File: src/rtl/hsv_pkg.sv
`default_nettype none
// ============================================================================
// Module      : hsv_pkg
// Description : Shared constants and helpers for the HSV enhancement slice.
//               Pixel words are {H, S, V} with H in the most significant
//               field; channel indices give each field's position.
// Revision    : 1.0 - initial release
// ============================================================================
package hsv_pkg;

    localparam int CH_W_DEFAULT = 8;

    // Field position of each channel inside a pixel word (0 = LSB field)
    localparam int CH_H = 2;
    localparam int CH_S = 1;
    localparam int CH_V = 0;

    // LSB index of channel 'ch' in a pixel built from 'ch_w'-bit fields
    function automatic int ch_lsb(input int ch, input int ch_w);
        return ch * ch_w;
    endfunction

endpackage
`default_nettype wire

File: src/rtl/hsv_offset_ctrl.sv
`default_nettype none
// ============================================================================
// Module      : hsv_offset_ctrl
// Description : One user-adjustable channel offset with hold-to-accelerate
//               stepping. The offset moves by STEP on each update while a
//               single direction is held; after REPEAT_FRAMES consecutive
//               updates in that direction the step becomes STEP*ACCEL.
//               WRAP=1 : offset is modulo MAXV+1 (range 0..MAXV)
//               WRAP=0 : offset saturates at +/-MAXV
// Ports       : clk, rst (async, active low)
//               update  - frame-boundary update strobe (already gated)
//               clear   - synchronous clear of offset and hold counter
//               inc/dec - button levels
//               offset  - current offset, two's complement, OW bits
//               accel   - channel is stepping at the accelerated rate
// Revision    : 1.0 - initial release
// ============================================================================
module hsv_offset_ctrl #(
    parameter int OW            = 9,
    parameter int STEP          = 1,
    parameter int REPEAT_FRAMES = 8,
    parameter int ACCEL         = 4,
    parameter int WRAP          = 0,
    parameter int MAXV          = 255
) (
    input  logic                 clk,
    input  logic                 rst,
    input  logic                 update,
    input  logic                 clear,
    input  logic                 inc,
    input  logic                 dec,
    output logic signed [OW-1:0] offset,
    output logic                 accel
);

    localparam int                     c_SW        = OW + 1;
    localparam int                     c_CW        = $clog2(REPEAT_FRAMES + 1);
    localparam logic [c_CW-1:0]        c_CNT_MAX   = c_CW'(REPEAT_FRAMES);
    localparam logic signed [c_SW-1:0] c_STEP_BASE = c_SW'(STEP);
    localparam logic signed [c_SW-1:0] c_STEP_FAST = c_SW'(STEP * ACCEL);
    localparam logic signed [c_SW-1:0] c_LIM       = c_SW'(MAXV);
    localparam logic signed [c_SW-1:0] c_MOD       = c_SW'(MAXV + 1);

    logic signed [OW-1:0]   r_off;
    logic [c_CW-1:0]        r_cnt;
    logic                   r_dir;     // 1 = inc; only meaningful while r_cnt != 0

    logic                   w_single;
    logic                   w_change;
    logic                   w_fast;
    logic signed [c_SW-1:0] w_ext;
    logic signed [c_SW-1:0] w_step;
    logic signed [c_SW-1:0] w_sum;
    logic signed [c_SW-1:0] w_lim;
    logic signed [OW-1:0]   w_off_nxt;
    logic [c_CW-1:0]        w_cnt_nxt;
    logic                   w_dir_nxt;

    always_comb begin
        w_single  = inc ^ dec;
        // A running hold in the opposite direction restarts at base rate
        w_change  = (r_cnt != '0) && (r_dir != inc);
        w_fast    = (r_cnt >= c_CNT_MAX) && !w_change;
        w_step    = w_fast ? c_STEP_FAST : c_STEP_BASE;
        w_ext     = {r_off[OW-1], r_off};
        w_sum     = inc ? (w_ext + w_step) : (w_ext - w_step);

        w_lim = w_sum;
        if (WRAP != 0) begin
            // Steps never exceed one modulus, so one correction suffices
            if (w_sum < 0) begin
                w_lim = w_sum + c_MOD;
            end else if (w_sum > c_LIM) begin
                w_lim = w_sum - c_MOD;
            end
        end else begin
            if (w_sum > c_LIM) begin
                w_lim = c_LIM;
            end else if (w_sum < -c_LIM) begin
                w_lim = -c_LIM;
            end
        end

        w_off_nxt = r_off;
        w_cnt_nxt = r_cnt;
        w_dir_nxt = r_dir;
        if (clear) begin
            w_off_nxt = '0;
            w_cnt_nxt = '0;
        end else if (update) begin
            if (inc && dec) begin
                w_off_nxt = '0;
                w_cnt_nxt = '0;
            end else if (w_single) begin
                w_off_nxt = OW'(w_lim);
                w_dir_nxt = inc;
                if (w_change) begin
                    w_cnt_nxt = '0;
                end else if (r_cnt < c_CNT_MAX) begin
                    w_cnt_nxt = r_cnt + c_CW'(1);
                end
            end else begin
                w_cnt_nxt = '0;
            end
        end
    end

    always_ff @(posedge clk or negedge rst) begin
        if (!rst) begin
            r_off <= '0;
            r_cnt <= '0;
            r_dir <= 1'b0;
        end else begin
            r_off <= w_off_nxt;
            r_cnt <= w_cnt_nxt;
            r_dir <= w_dir_nxt;
        end
    end

    assign offset = r_off;
    assign accel  = (r_cnt >= c_CNT_MAX);

endmodule
`default_nettype wire

File: src/rtl/hsv_adjust_pipe.sv
`default_nettype none
// ============================================================================
// Module      : hsv_adjust_pipe
// Description : HSV enhancement stage. Holds per-channel H/S/V offsets that
//               change only on the falling edge of vsync, and applies them
//               to a valid-qualified pixel stream with a fixed two-cycle
//               latency. Hue wraps modulo H_MAX+1; S and V saturate.
// Ports       : clk, rst (async, active low), vsync, enhance_en, user_in_en,
//               inc/dec_{hue,sat,val}, clr_offsets,
//               hsv_in/hsv_in_valid   - input pixel {H,S,V}
//               hsv_out/hsv_out_valid - adjusted pixel, 2 cycles later
//               h/s/v_offset          - current offsets
//               accel_active          - {h,s,v} accelerated-step flags
// Revision    : 1.0 - initial release
// ============================================================================
module hsv_adjust_pipe
    import hsv_pkg::*;
#(
    parameter int CH_W          = CH_W_DEFAULT,
    parameter int H_MAX         = 255,
    parameter int H_STEP        = 1,
    parameter int S_STEP        = 1,
    parameter int V_STEP        = 1,
    parameter int REPEAT_FRAMES = 8,
    parameter int ACCEL         = 4
) (
    input  logic                 clk,
    input  logic                 rst,
    input  logic                 vsync,
    input  logic                 enhance_en,
    input  logic                 user_in_en,
    input  logic                 inc_hue,
    input  logic                 dec_hue,
    input  logic                 inc_sat,
    input  logic                 dec_sat,
    input  logic                 inc_val,
    input  logic                 dec_val,
    input  logic                 clr_offsets,
    input  logic [3*CH_W-1:0]    hsv_in,
    input  logic                 hsv_in_valid,
    output logic [3*CH_W-1:0]    hsv_out,
    output logic                 hsv_out_valid,
    output logic [CH_W-1:0]      h_offset,
    output logic signed [CH_W:0] s_offset,
    output logic signed [CH_W:0] v_offset,
    output logic [2:0]           accel_active
);

    localparam int              c_XW        = CH_W + 2;
    localparam int              c_PW        = 3 * CH_W;
    localparam logic [CH_W-1:0] c_H_MAX_CH  = CH_W'(H_MAX);
    localparam logic [c_XW-1:0] c_H_MAX_X   = c_XW'(H_MAX);
    localparam logic [c_XW-1:0] c_H_MOD_X   = c_XW'(H_MAX + 1);
    localparam logic [c_XW-1:0] c_CH_MAX_X  = c_XW'((1 << CH_W) - 1);

    // ------------------------------------------------------------------
    // Frame-boundary detection and offset controllers
    // ------------------------------------------------------------------
    logic r_vsync;
    logic w_update;
    logic w_clear;

    always_ff @(posedge clk or negedge rst) begin
        if (!rst) begin
            r_vsync <= 1'b0;
        end else begin
            r_vsync <= vsync;
        end
    end

    assign w_update = r_vsync & ~vsync & user_in_en;
    assign w_clear  = clr_offsets & user_in_en;

    logic signed [CH_W:0] w_h_off;
    logic signed [CH_W:0] w_s_off;
    logic signed [CH_W:0] w_v_off;
    logic                 w_acc_h;
    logic                 w_acc_s;
    logic                 w_acc_v;

    hsv_offset_ctrl #(
        .OW(CH_W + 1), .STEP(H_STEP), .REPEAT_FRAMES(REPEAT_FRAMES),
        .ACCEL(ACCEL), .WRAP(1), .MAXV(H_MAX)
    ) u_ctrl_h (
        .clk(clk), .rst(rst), .update(w_update), .clear(w_clear),
        .inc(inc_hue), .dec(dec_hue), .offset(w_h_off), .accel(w_acc_h)
    );

    hsv_offset_ctrl #(
        .OW(CH_W + 1), .STEP(S_STEP), .REPEAT_FRAMES(REPEAT_FRAMES),
        .ACCEL(ACCEL), .WRAP(0), .MAXV((1 << CH_W) - 1)
    ) u_ctrl_s (
        .clk(clk), .rst(rst), .update(w_update), .clear(w_clear),
        .inc(inc_sat), .dec(dec_sat), .offset(w_s_off), .accel(w_acc_s)
    );

    hsv_offset_ctrl #(
        .OW(CH_W + 1), .STEP(V_STEP), .REPEAT_FRAMES(REPEAT_FRAMES),
        .ACCEL(ACCEL), .WRAP(0), .MAXV((1 << CH_W) - 1)
    ) u_ctrl_v (
        .clk(clk), .rst(rst), .update(w_update), .clear(w_clear),
        .inc(inc_val), .dec(dec_val), .offset(w_v_off), .accel(w_acc_v)
    );

    // Hue offset is always within 0..H_MAX, so its low CH_W bits carry it
    assign h_offset     = w_h_off[CH_W-1:0];
    assign s_offset     = w_s_off;
    assign v_offset     = w_v_off;
    assign accel_active = {w_acc_h, w_acc_s, w_acc_v};

    // ------------------------------------------------------------------
    // Stage 1: widen and add offsets
    // ------------------------------------------------------------------
    logic [CH_W-1:0] w_h_in;
    logic [CH_W-1:0] w_s_in;
    logic [CH_W-1:0] w_v_in;
    logic [CH_W-1:0] w_h_clip;

    assign w_h_in   = hsv_in[ch_lsb(CH_H, CH_W) +: CH_W];
    assign w_s_in   = hsv_in[ch_lsb(CH_S, CH_W) +: CH_W];
    assign w_v_in   = hsv_in[ch_lsb(CH_V, CH_W) +: CH_W];
    // Out-of-range hue codes are treated as the largest legal hue
    assign w_h_clip = (w_h_in > c_H_MAX_CH) ? c_H_MAX_CH : w_h_in;

    logic [c_XW-1:0] r_hs;
    logic [c_XW-1:0] r_ss;
    logic [c_XW-1:0] r_vs;
    logic [c_PW-1:0] r_raw;
    logic            r_en;
    logic            r_valid1;

    always_ff @(posedge clk or negedge rst) begin
        if (!rst) begin
            r_hs     <= '0;
            r_ss     <= '0;
            r_vs     <= '0;
            r_raw    <= '0;
            r_en     <= 1'b0;
            r_valid1 <= 1'b0;
        end else begin
            r_hs     <= {2'b00, w_h_clip} + {w_h_off[CH_W], w_h_off};
            r_ss     <= {2'b00, w_s_in}   + {w_s_off[CH_W], w_s_off};
            r_vs     <= {2'b00, w_v_in}   + {w_v_off[CH_W], w_v_off};
            r_raw    <= hsv_in;
            r_en     <= enhance_en;
            r_valid1 <= hsv_in_valid;
        end
    end

    // ------------------------------------------------------------------
    // Stage 2: hue wrap, S/V clamp, bypass select
    // ------------------------------------------------------------------
    function automatic logic [CH_W-1:0] sat_u(input logic [c_XW-1:0] x);
        if (x[c_XW-1]) begin
            return '0;
        end else if (x > c_CH_MAX_X) begin
            return '1;
        end
        return CH_W'(x);
    endfunction

    function automatic logic [CH_W-1:0] hue_wrap(input logic [c_XW-1:0] x);
        return CH_W'((x > c_H_MAX_X) ? (x - c_H_MOD_X) : x);
    endfunction

    logic [c_PW-1:0] w_adj;

    always_comb begin
        w_adj = '0;
        w_adj[ch_lsb(CH_H, CH_W) +: CH_W] = hue_wrap(r_hs);
        w_adj[ch_lsb(CH_S, CH_W) +: CH_W] = sat_u(r_ss);
        w_adj[ch_lsb(CH_V, CH_W) +: CH_W] = sat_u(r_vs);
    end

    logic [c_PW-1:0] r_out;
    logic            r_valid2;

    always_ff @(posedge clk or negedge rst) begin
        if (!rst) begin
            r_out    <= '0;
            r_valid2 <= 1'b0;
        end else begin
            r_out    <= r_en ? w_adj : r_raw;
            r_valid2 <= r_valid1;
        end
    end

    assign hsv_out       = r_out;
    assign hsv_out_valid = r_valid2;

endmodule
`default_nettype wire
File: config.mk
export PLATFORM = ihp-sg13g2
export DESIGN_NAME = hsv_adjust_pipe
export DESIGN_NICKNAME = d
export VERILOG_FILES = /design/src/rtl/hsv_pkg.sv /design/src/rtl/hsv_offset_ctrl.sv /design/src/rtl/hsv_adjust_pipe.sv
export SDC_FILE = /design/constraint.sdc
export NUM_CORES = 1
export LEC_CHECK = 0
export BUFFER_PORTS_ARGS = -buffer_cell sg13g2_buf_2
export CAP_MARGIN = 20
export CORE_AREA = 24 24 155 190
export CTS_CLUSTER_DIAMETER = 50
export DETAILED_ROUTE_END_ITERATION = 16
export DIE_AREA = 0 0 179 214
export PLACE_DENSITY_LB_ADDON = 0.25
export SLEW_MARGIN = 40
export SYNTH_ARGS = -nofsm -noshare
export SYNTH_HDL_FRONTEND = slang
export SYNTH_SLANG_ARGS = --single-unit
File: constraint.sdc
create_clock -name clk -period 2.3 [get_ports clk]
set_clock_uncertainty 0.1 [all_clocks]
set_input_delay 0.345 -clock clk [delete_from_list [all_inputs] [get_ports clk]]
set_output_delay 0.345 -clock clk [all_outputs]
set_load 0.01 [all_outputs]
# [After elaboration in Yosys (flattened, before gate mapping)]
# Cells that the tools add are included.
# Widths: inputs -> output; s select.
[word_totals] regBits=124 latchBits=0 ram_bits=0 mem_bits_ro=0 inputBits=37 out_inout_bits=54 word_cells=147 mem_count=0
[classes] n_addsub=15 mul=0 n_div=0 n_lt_le_gt_ge=15 eq_ne=6 n_shift=0 mux=54 bitwise_logic=11 reduce_logical=28
[ops] cell="$mux 9" n=18
[ops] cell="$mux 4" n=18
[ops] cell="$mux 8" n=7
[ops] cell="$add 9x4->10" n=3
[ops] cell="$add 9x9->10" n=3
[ops] cell="$gt 10x8->1 const B" n=3
[ops] cell="$gt 10x9->1 const B" n=3
[ops] cell="$mux 10" n=3
[ops] cell="$sub 9x4->10" n=3
[ops] cell="$mux 24" n=1
[ops] cell="$lt 10x9->1 const B" n=2
[ops] cell="$add 4x1->4 const B" n=3
[ops] cell="$ge 4x4->1 const B" n=3
[ops] cell="$lt 4x4->1 const B" n=3
[ops] cell="$reduce_and 2->1" n=6
[ops] cell="$reduce_and 4->1" n=3
[ops] cell="$reduce_bool 4->1" n=3
[ops] cell="$lt 10x1->1 const B" n=1
[ops] cell="$ne 5x5->1 const B" n=2
[ops] cell="$add 9x9->9 const B" n=1
[ops] cell="$logic_and 1x1->1" n=9
[ops] cell="$mux 3" n=3
[ops] cell="$reduce_bool 3->1" n=3
[ops] cell="$sub 9x9->9 const B" n=1
[ops] cell="other kinds (9)" n=24

# [Logic depth before layout (Yosys ltp)]
# Gate-level depths: netlist of the first run.
[logic_depth] ltp_word=14 ltp_mapped=10 ltp_nobuf=8

# [Modules after synthesis]
# From an unflattened synthesis of the first run, not the netlist that was laid out.
[unflattened] hier_cells=748 hier_area_um2=12358.8
[modules_own_cells] module="hsv_adjust_pipe" n_inst=1 cells_each=315 area_each_um2=6455.6 seq_area_each_um2=3919.1
[modules_own_cells] module="hsv_offset_ctrl at u_ctrl_v" n_inst=1 cells_each=163 area_each_um2=2124.4 seq_area_each_um2=685.8
[modules_own_cells] module="hsv_offset_ctrl at u_ctrl_s" n_inst=1 cells_each=145 area_each_um2=2021.0 seq_area_each_um2=685.8
[modules_own_cells] module="hsv_offset_ctrl at u_ctrl_h" n_inst=1 cells_each=125 area_each_um2=1757.8 seq_area_each_um2=685.8

# [Worst setup path after synthesis of the first run]
# No wires, ideal clock.
[synth_timing] path_type="input to register" from="input hsv_in[11]" to="register r_ss[7]" setup_ns=0.126 t_arrival_ns=1.531 required_time_ns=2.074 path_slack_ns=0.543 stages=9 n_path_buf=1 cell_sequence="buf_8 -> or2_2 -> a221oi_1 -> nor3_1 -> or3_1 -> a221oi_1 -> a21oi_1 -> o21ai_1 -> xnor2_1"
[synth_between] elab_chain_cells=1
[synth_lines] item="start, declared" line="hsv_adjust_pipe.sv:39" text="input logic [3*CH_W-1:0] hsv_in,"
[synth_lines] item="$add 9x9->10" line="hsv_adjust_pipe.sv:142" text="r_ss <= {2'b00, w_s_in} + {w_s_off[CH_W], w_s_off};"
[synth_lines] item="end signal, assigned" line="hsv_adjust_pipe.sv:142"
[synth_lines] item="end, declared" line="hsv_adjust_pipe.sv:126" text="logic [c_XW-1:0] r_ss;"
# No other way between the ends.
# A chain may end at the register's enable or synchronous reset.

# [Final worst setup path of the first run]
[layout_timing] from="input hsv_in[8]" to="register r_ss[7]"
# The elaborated chain is that of the path after synthesis.

==> metrics.cfg, run 1 <==
[timing]
drv_fanout=1
slew-limit-headroom_pct=83.1
max_freq_mhz=492
period_share_pct=88.3
hold_viol_final=0
worst_pin_slew_ns=0.425
setup_tns_ns=0
fin_hold_ws_ns=0.0186
min_period_ns=2.03
rsz0062_at_grt=no
finalSetupViolations=0
drv_slew=0

[critical_path]
slowest_delay_ns=0.36
end_kind=flip-flop
cp_max_fo=5
crit_slowest_cell=dlygate4sd3_1
critPathBufInv=2
crit_top_cell=a221oi_1
cp.arrival_ns=2.17
regToRegSetupSlack_ns=0.42
startpoint_type=input port
reg2reg_from=u_ctrl_v.offset[1]
critPathKind=input port to flip-flop
path_cells=dlygate4sd3_1 > buf_2 > a21o_2 > a221oi_1 > nor3_1 > or3_1 > a221oi_1 > a21oi_1 > o21ai_1 > xnor2_1
crit_family=compound AO/OA/AOI/OAI gates
required_ns=2.43
crit_cells=10
r2r_cells=9
rr_endpoint=u_ctrl_v.offset[2]

[drt]
wirelength_um=23700
wl_per_cell_um=26.0
vias_per_cell=6.50
detailroute.via_count=5938
drc_errors=0
drtIter0Drc=429
dr.pass1.iters=4
detail-route-antenna-nets=0

[power]
leakagePower_nw=521
power_density_mw_per_mm2=530
vdd_drop_max_mv=5.81
total_power_mw=7.81

[layout]
fillers=964
diodes=0
fin_cells=913
syn_to_final_growth_pct=21.2
final_layout_size_suffix_gt1_share_pct=16.0
multi_input_area_mm2=0.00551
fin_nets=945
regArea_mm2=0.00593
final_area_mm2=0.0148

[clock_tree]
clock-root-buffer=buf_8
htreeDepth=5
clkTransAtPathRegs_ns=0.02
cts_buffers=49
clock_latency_ns=0.36
clk_path_buf_depth=3
cts_tree=done
clock_sinks=121
cts_resized=0

[synth]
synth_area_mm2=0.0122
syn_nets=791
yosysWarnings=1
avgSynthCellArea_um2=16.1
synthCells=754
synthFlopType=dfrbpq_1
synth-seq-cells=121
yosysSeqAreaShare_pct=48.7
synth_cell_types=32

[floorplanning]
dieArea_mm2=0.0383
core_area_mm2=0.0212
num_tap_cells=0
die_x_um=179
initial_utilization_pct=57.4
fp.dieH_um=214
ioPinCount=91
row_count=43

[placement]
io_buffers=90
dp_hpwl_um=17800
placed_area_mm2=0.0128
gp_congestion=0.496
placed_cells=835

[min_path]
holdCritStartpoint=hsv_in[2]
hp-class=input port to flip-flop
hold_end=r_raw[2]
hold_depth=1

[grt]
grt_pass1_wl_um=36900
grt_max_degree=17
overflow=0
antenna_found_initial=0
track_usage_pct=8.28
grt_pass1_vias=5632

[outcome]
status=finished with violations
violations=fanout limit

[flow_run]
maxCapViolations=0

[cells in the mapped netlist, types with 3 or more instances]
library cell    n  area, um^2
o21ai_1        66         599
a21o_1         21         267
and2_1         18         163
a21oi_1        43         390
nor3_1         23         209
nand2_1        67         486
buf_1          48         348
and4_1          4        58.1
and3_1          7        88.9
xnor2_1        38         552
nand4_1        10         109
inv_1          40         218
or2_1          10        90.7
a221oi_1       14         203
or4_1           7         102
buf_8           3        70.8
a22oi_1        13         141
nand3_1        22         200
mux2_1         29         526
nor2b_1         6        54.4
buf_2           8        72.6
or3_1           6        76.2
nor4_1         14         152
nand2b_1       13         118
xor2_1         20         290
dfrbpq_1      121        5930
nor2_1         74         537
[per-stage QoR]
stage	utilization, %	worst slack [ns]
2_1_floorplan	-	0.543
3_3_place_gp	60.6	0.381
3_5_place_dp	60.6	0.291
4_1_cts	69.4	0.305
5_1_grt	69.5	0.143
6_report	69.5	0.269
[kinds of logic after synthesis]
| family | share of synthesized area, % |
|---|---|
| flops | 48.7 |
| buf+inv | 6.07 |
| xor+xnor | 6.92 |
| compound gates | 13.6 |
| mux | 4.32 |
| simple gates | 20.4 |
[sequential cells by signal, summed over array words and instances (netlist names)]
| signal | count |
|---|---|
| u_ctrl_s.offset | 9 |
| r_hs | 8 |
| r_raw | 24 |
| u_ctrl_v.r_cnt | 4 |
| u_ctrl_h.offset | 8 |
| u_ctrl_v.offset | 9 |
| u_ctrl_h.r_dir | 1 |
| hsv_out | 24 |
| r_vs | 10 |
| r_en | 1 |
| r_valid1 | 1 |
| u_ctrl_v.r_dir | 1 |
| r_vsync | 1 |
| hsv_out_valid | 1 |
| u_ctrl_s.r_cnt | 4 |
| u_ctrl_h.r_cnt | 4 |
| r_ss | 10 |
| u_ctrl_s.r_dir | 1 |
[report_power, final]
part / total (mW) / switching (mW) / internal, mW
clock network: 2.86 / 0.800 / 2.06
registers: 3.61 / 0.206 / 3.40
logic: 1.34 / 0.725 / 0.611
[layout by cell type, fill, tap and decap left out, drive strengths merged]
cell type	n
dfrbpq	121
a21o	23
and3	7
nand3b	2
nand3	22
a21oi	45
and4	4
a22oi	13
or2	11
buf	191
xor2	20
o21ai	66
mux2	29
inv	47
nand4	10
nor2b	6
nand2	67
nand2b	13
nor2	74
dlygate4sd3	22
or3	6
xnor2	38
and2	18
nor3	23
or4	7
a221oi	14
nor4	14
[cell type report]
type                       instances  share of cell area (%)
multi-input combinational        532                    37.3
clock inverter                     7                   0.258
sequential                       121                    40.2
timing repair buffer             164                    10.6
inverter                          40                    1.48
clock buffer                      49                    10.2
[per-layer routing]
metal,vias up,share of wire (%),GRT usage (%),wire [um]
Metal1,2992,-,-,-
Metal2,2698,53,22.2,12500
Metal3,246,41,11.7,9720
Metal4,2,6.1,0.354,1440
Metal5,-,0.025,0,6
[worst max path at each step]
stage / startpoint / to / slack (ns)
after global placement: hsv_in[8] / r_ss[7] / 0.38
after detailed placement: hsv_in[8] / r_ss[7] / 0.29
after floorplan: hsv_in[11] / r_ss[7] / 0.54
after global routing: hsv_in[8] / r_ss[7] / 0.14
after CTS: hsv_in[8] / r_ss[7] / 0.30
final: hsv_in[8] / r_ss[7] / 0.27
[repair_timing]
action,CTS,global route
setup buffers,0,0
hold buffers,20,2
endpoints found under the hold margin,20,2
Power figures use the tool's default switching activity.
==> inputs of run 2 (changes only) <==
--- a/config.mk
+++ b/config.mk
@@ -15,4 +15,5 @@
 export SLEW_MARGIN = 40
 export SYNTH_ARGS = -nofsm -noshare
 export SYNTH_HDL_FRONTEND = slang
+export SYNTH_HIERARCHICAL = 1
 export SYNTH_SLANG_ARGS = --single-unit
==> run 2 against run 1 <==
  * The run still ends with fanout limit unresolved
  * Utilization rose by 2.0 points
  * Sequential share of layout area down 1.1 points
  * Via count increased by 0.27%
  * Fmax up 12%
  * Critical endpoint is now r_vs[9]
  * Area after synthesis is 0.78% higher
  * Routed wire length is 3.4% lower
  * Register-to-register slack better by 0.10 ns
  * Die area did not move
==> metrics.cfg, run 2 <==
[min_path]
holdCritStartpoint=r_valid1
hold_end=hsv_out_valid
hp-class=flip-flop to flip-flop
hold_depth=0

[drt]
wirelength_um=22900
wl_per_cell_um=24.0
dr.pass1.iters=5
detailroute.via_count=5954
drc_errors=0
drtIter0Drc=251
vias_per_cell=6.23
detail-route-antenna-nets=0

[synth]
syn_nets=779
avgSynthCellArea_um2=16.5
synth_area_mm2=0.0123
yosysWarnings=6
synthCells=742

[layout]
regArea_mm2=0.00593
fillers=928
syn_to_final_growth_pct=23.8
final_layout_size_suffix_gt1_share_pct=16.2
final_cell_mix=dfrbpq_1 (121), buf_2 (91), o21ai_1 (82), nor2_1 (68), buf_1 (62)
fin_nets=987
diodes=0
final_area_mm2=0.0152
final_common_cell=dfrbpq_1
multi_input_area_mm2=0.00576

[power]
power_density_mw_per_mm2=476
leakagePower_nw=505
vdd_drop_max_mv=8.21

[critical_path]
r2r_cells=8
cp.arrival_ns=1.94
end_kind=flip-flop
cp_max_fo=6
regToRegSetupSlack_ns=0.52
startpoint_type=input port
slowest_delay_ns=0.37
rr_endpoint=r_vs[9]
critPathBufInv=2
crit_family=compound AO/OA/AOI/OAI gates
reg2reg_from=u_ctrl_v/offset[0]
crit_top_cell=a221oi_1
crit_slowest_cell=dlygate4sd3_1
path_cells=dlygate4sd3_1 > buf_2 > nand3_1 > nand4_1 > or3_1 > a221oi_1 > o21ai_1 > nor2b_1 > a221oi_1
required_ns=2.43
critPathKind=input port to flip-flop

[floorplanning]
initial_utilization_pct=57.8
dieArea_mm2=0.0383
fp.dieH_um=214
num_tap_cells=0
core_area_mm2=0.0212
ioPinCount=91
row_count=43
die_x_um=179

[clock_tree]
cts_buffers=49
clk_path_buf_depth=3
clock_latency_ns=0.36
clock-root-buffer=buf_8
clkTransAtPathRegs_ns=0.02
htreeDepth=5
clock_sinks=121
cts_tree=done

[grt]
grt_max_degree=17
track_usage_pct=8.15
antenna_found_initial=0
grt_pass1_wl_um=36600
grt_pass1_vias=5775
overflow=0

[timing]
period_share_pct=78.7
finalSetupViolations=0
setup_tns_ns=0
drv_fanout=1
slew-limit-headroom_pct=84.8
hold_viol_final=0
drv_slew=0
max_freq_mhz=552
worst_pin_slew_ns=0.382
rsz0062_at_grt=no
min_period_ns=1.81

[placement]
gp_congestion=0.504
dp_hpwl_um=17200
io_buffers=90
placed_area_mm2=0.0132

[outcome]
status=finished with violations
violations=fanout limit

[flow_run]
maxCapViolations=0

-- run 2: how the worst max path moves through the flow --
| stage | start | end | slack (ns) | depth (start not counted) |
|---|---|---|---|---|
| floorplan | hsv_in[0] | r_vs[9] | 0.72 | 8 |
| global placement | inc_val | u_ctrl_v/offset[0] | 0.54 | 9 |
| detailed placement | inc_val | u_ctrl_v/offset[0] | 0.45 | 9 |
| CTS | hsv_in[1] | r_vs[9] | 0.54 | 9 |
| global route | u_ctrl_v/offset[0] | r_vs[9] | 0.39 | 8 |
| finish | hsv_in[2] | r_vs[9] | 0.49 | 9 |
-- run 2: what timing repair did --
item | in CTS | in global routing
gates resized for setup | 0 | 0
endpoints found under the setup margin | 0 | 0
setup buffers | 0 | 0
hold buffers | 23 | 3
hold endpoints to repair | 23 | 3
-- run 2: metal layers --
metal | vias up | track usage [%] | wire [um]
Metal1 | 3104 | - | -
Metal5 | - | 0 | 0
Metal2 | 2649 | 22.1 | 12800
Metal3 | 201 | 11.5 | 9090
Metal4 | 0 | 0.236 | 1060
-- run 2: cell type report --
class	count	area share [%]
Clock buffer	49	9.91
Clock inverter	7	0.251
Sequential cell	121	39.0
Timing Repair Buffer	179	11.2
Inverter	46	1.65
Multi-Input combinational cell	553	38.0
-- run 2: where the power goes --
| part | internal, mW | switching (mW) | total (mW) |
|---|---|---|---|
| clock | 2.07 | 0.804 | 2.87 |
| sequential | 3.24 | 0.148 | 3.39 |
| combinational | 0.457 | 0.513 | 0.971 |
| total | 5.76 | 1.47 | 7.23 |
-- run 2: worst register-to-register path, stage by stage, from the launching register on --
cell and delay (ns):
dfrbpq_1 0.24, buf_1 0.18, nand4_1 0.08, nand4_1 0.15
or3_1 0.18, a221oi_1 0.31, o21ai_1 0.17, nor2b_1 0.11
a221oi_1 0.12
-- run 2: through the flow --
stage,instances,util [%],setup slack (ns),power [mW],hold slack [ns]
detailed placement,873,62.3,0.450,4.35,0.0845
CTS,952,71.3,0.545,7.26,0.00322
floorplan,742,-,0.724,4.01,0.0836
finish,955,71.5,0.489,7.23,0.0904
global route,955,71.5,0.390,7.50,0.0881
global placement,873,62.3,0.536,4.30,0.0855
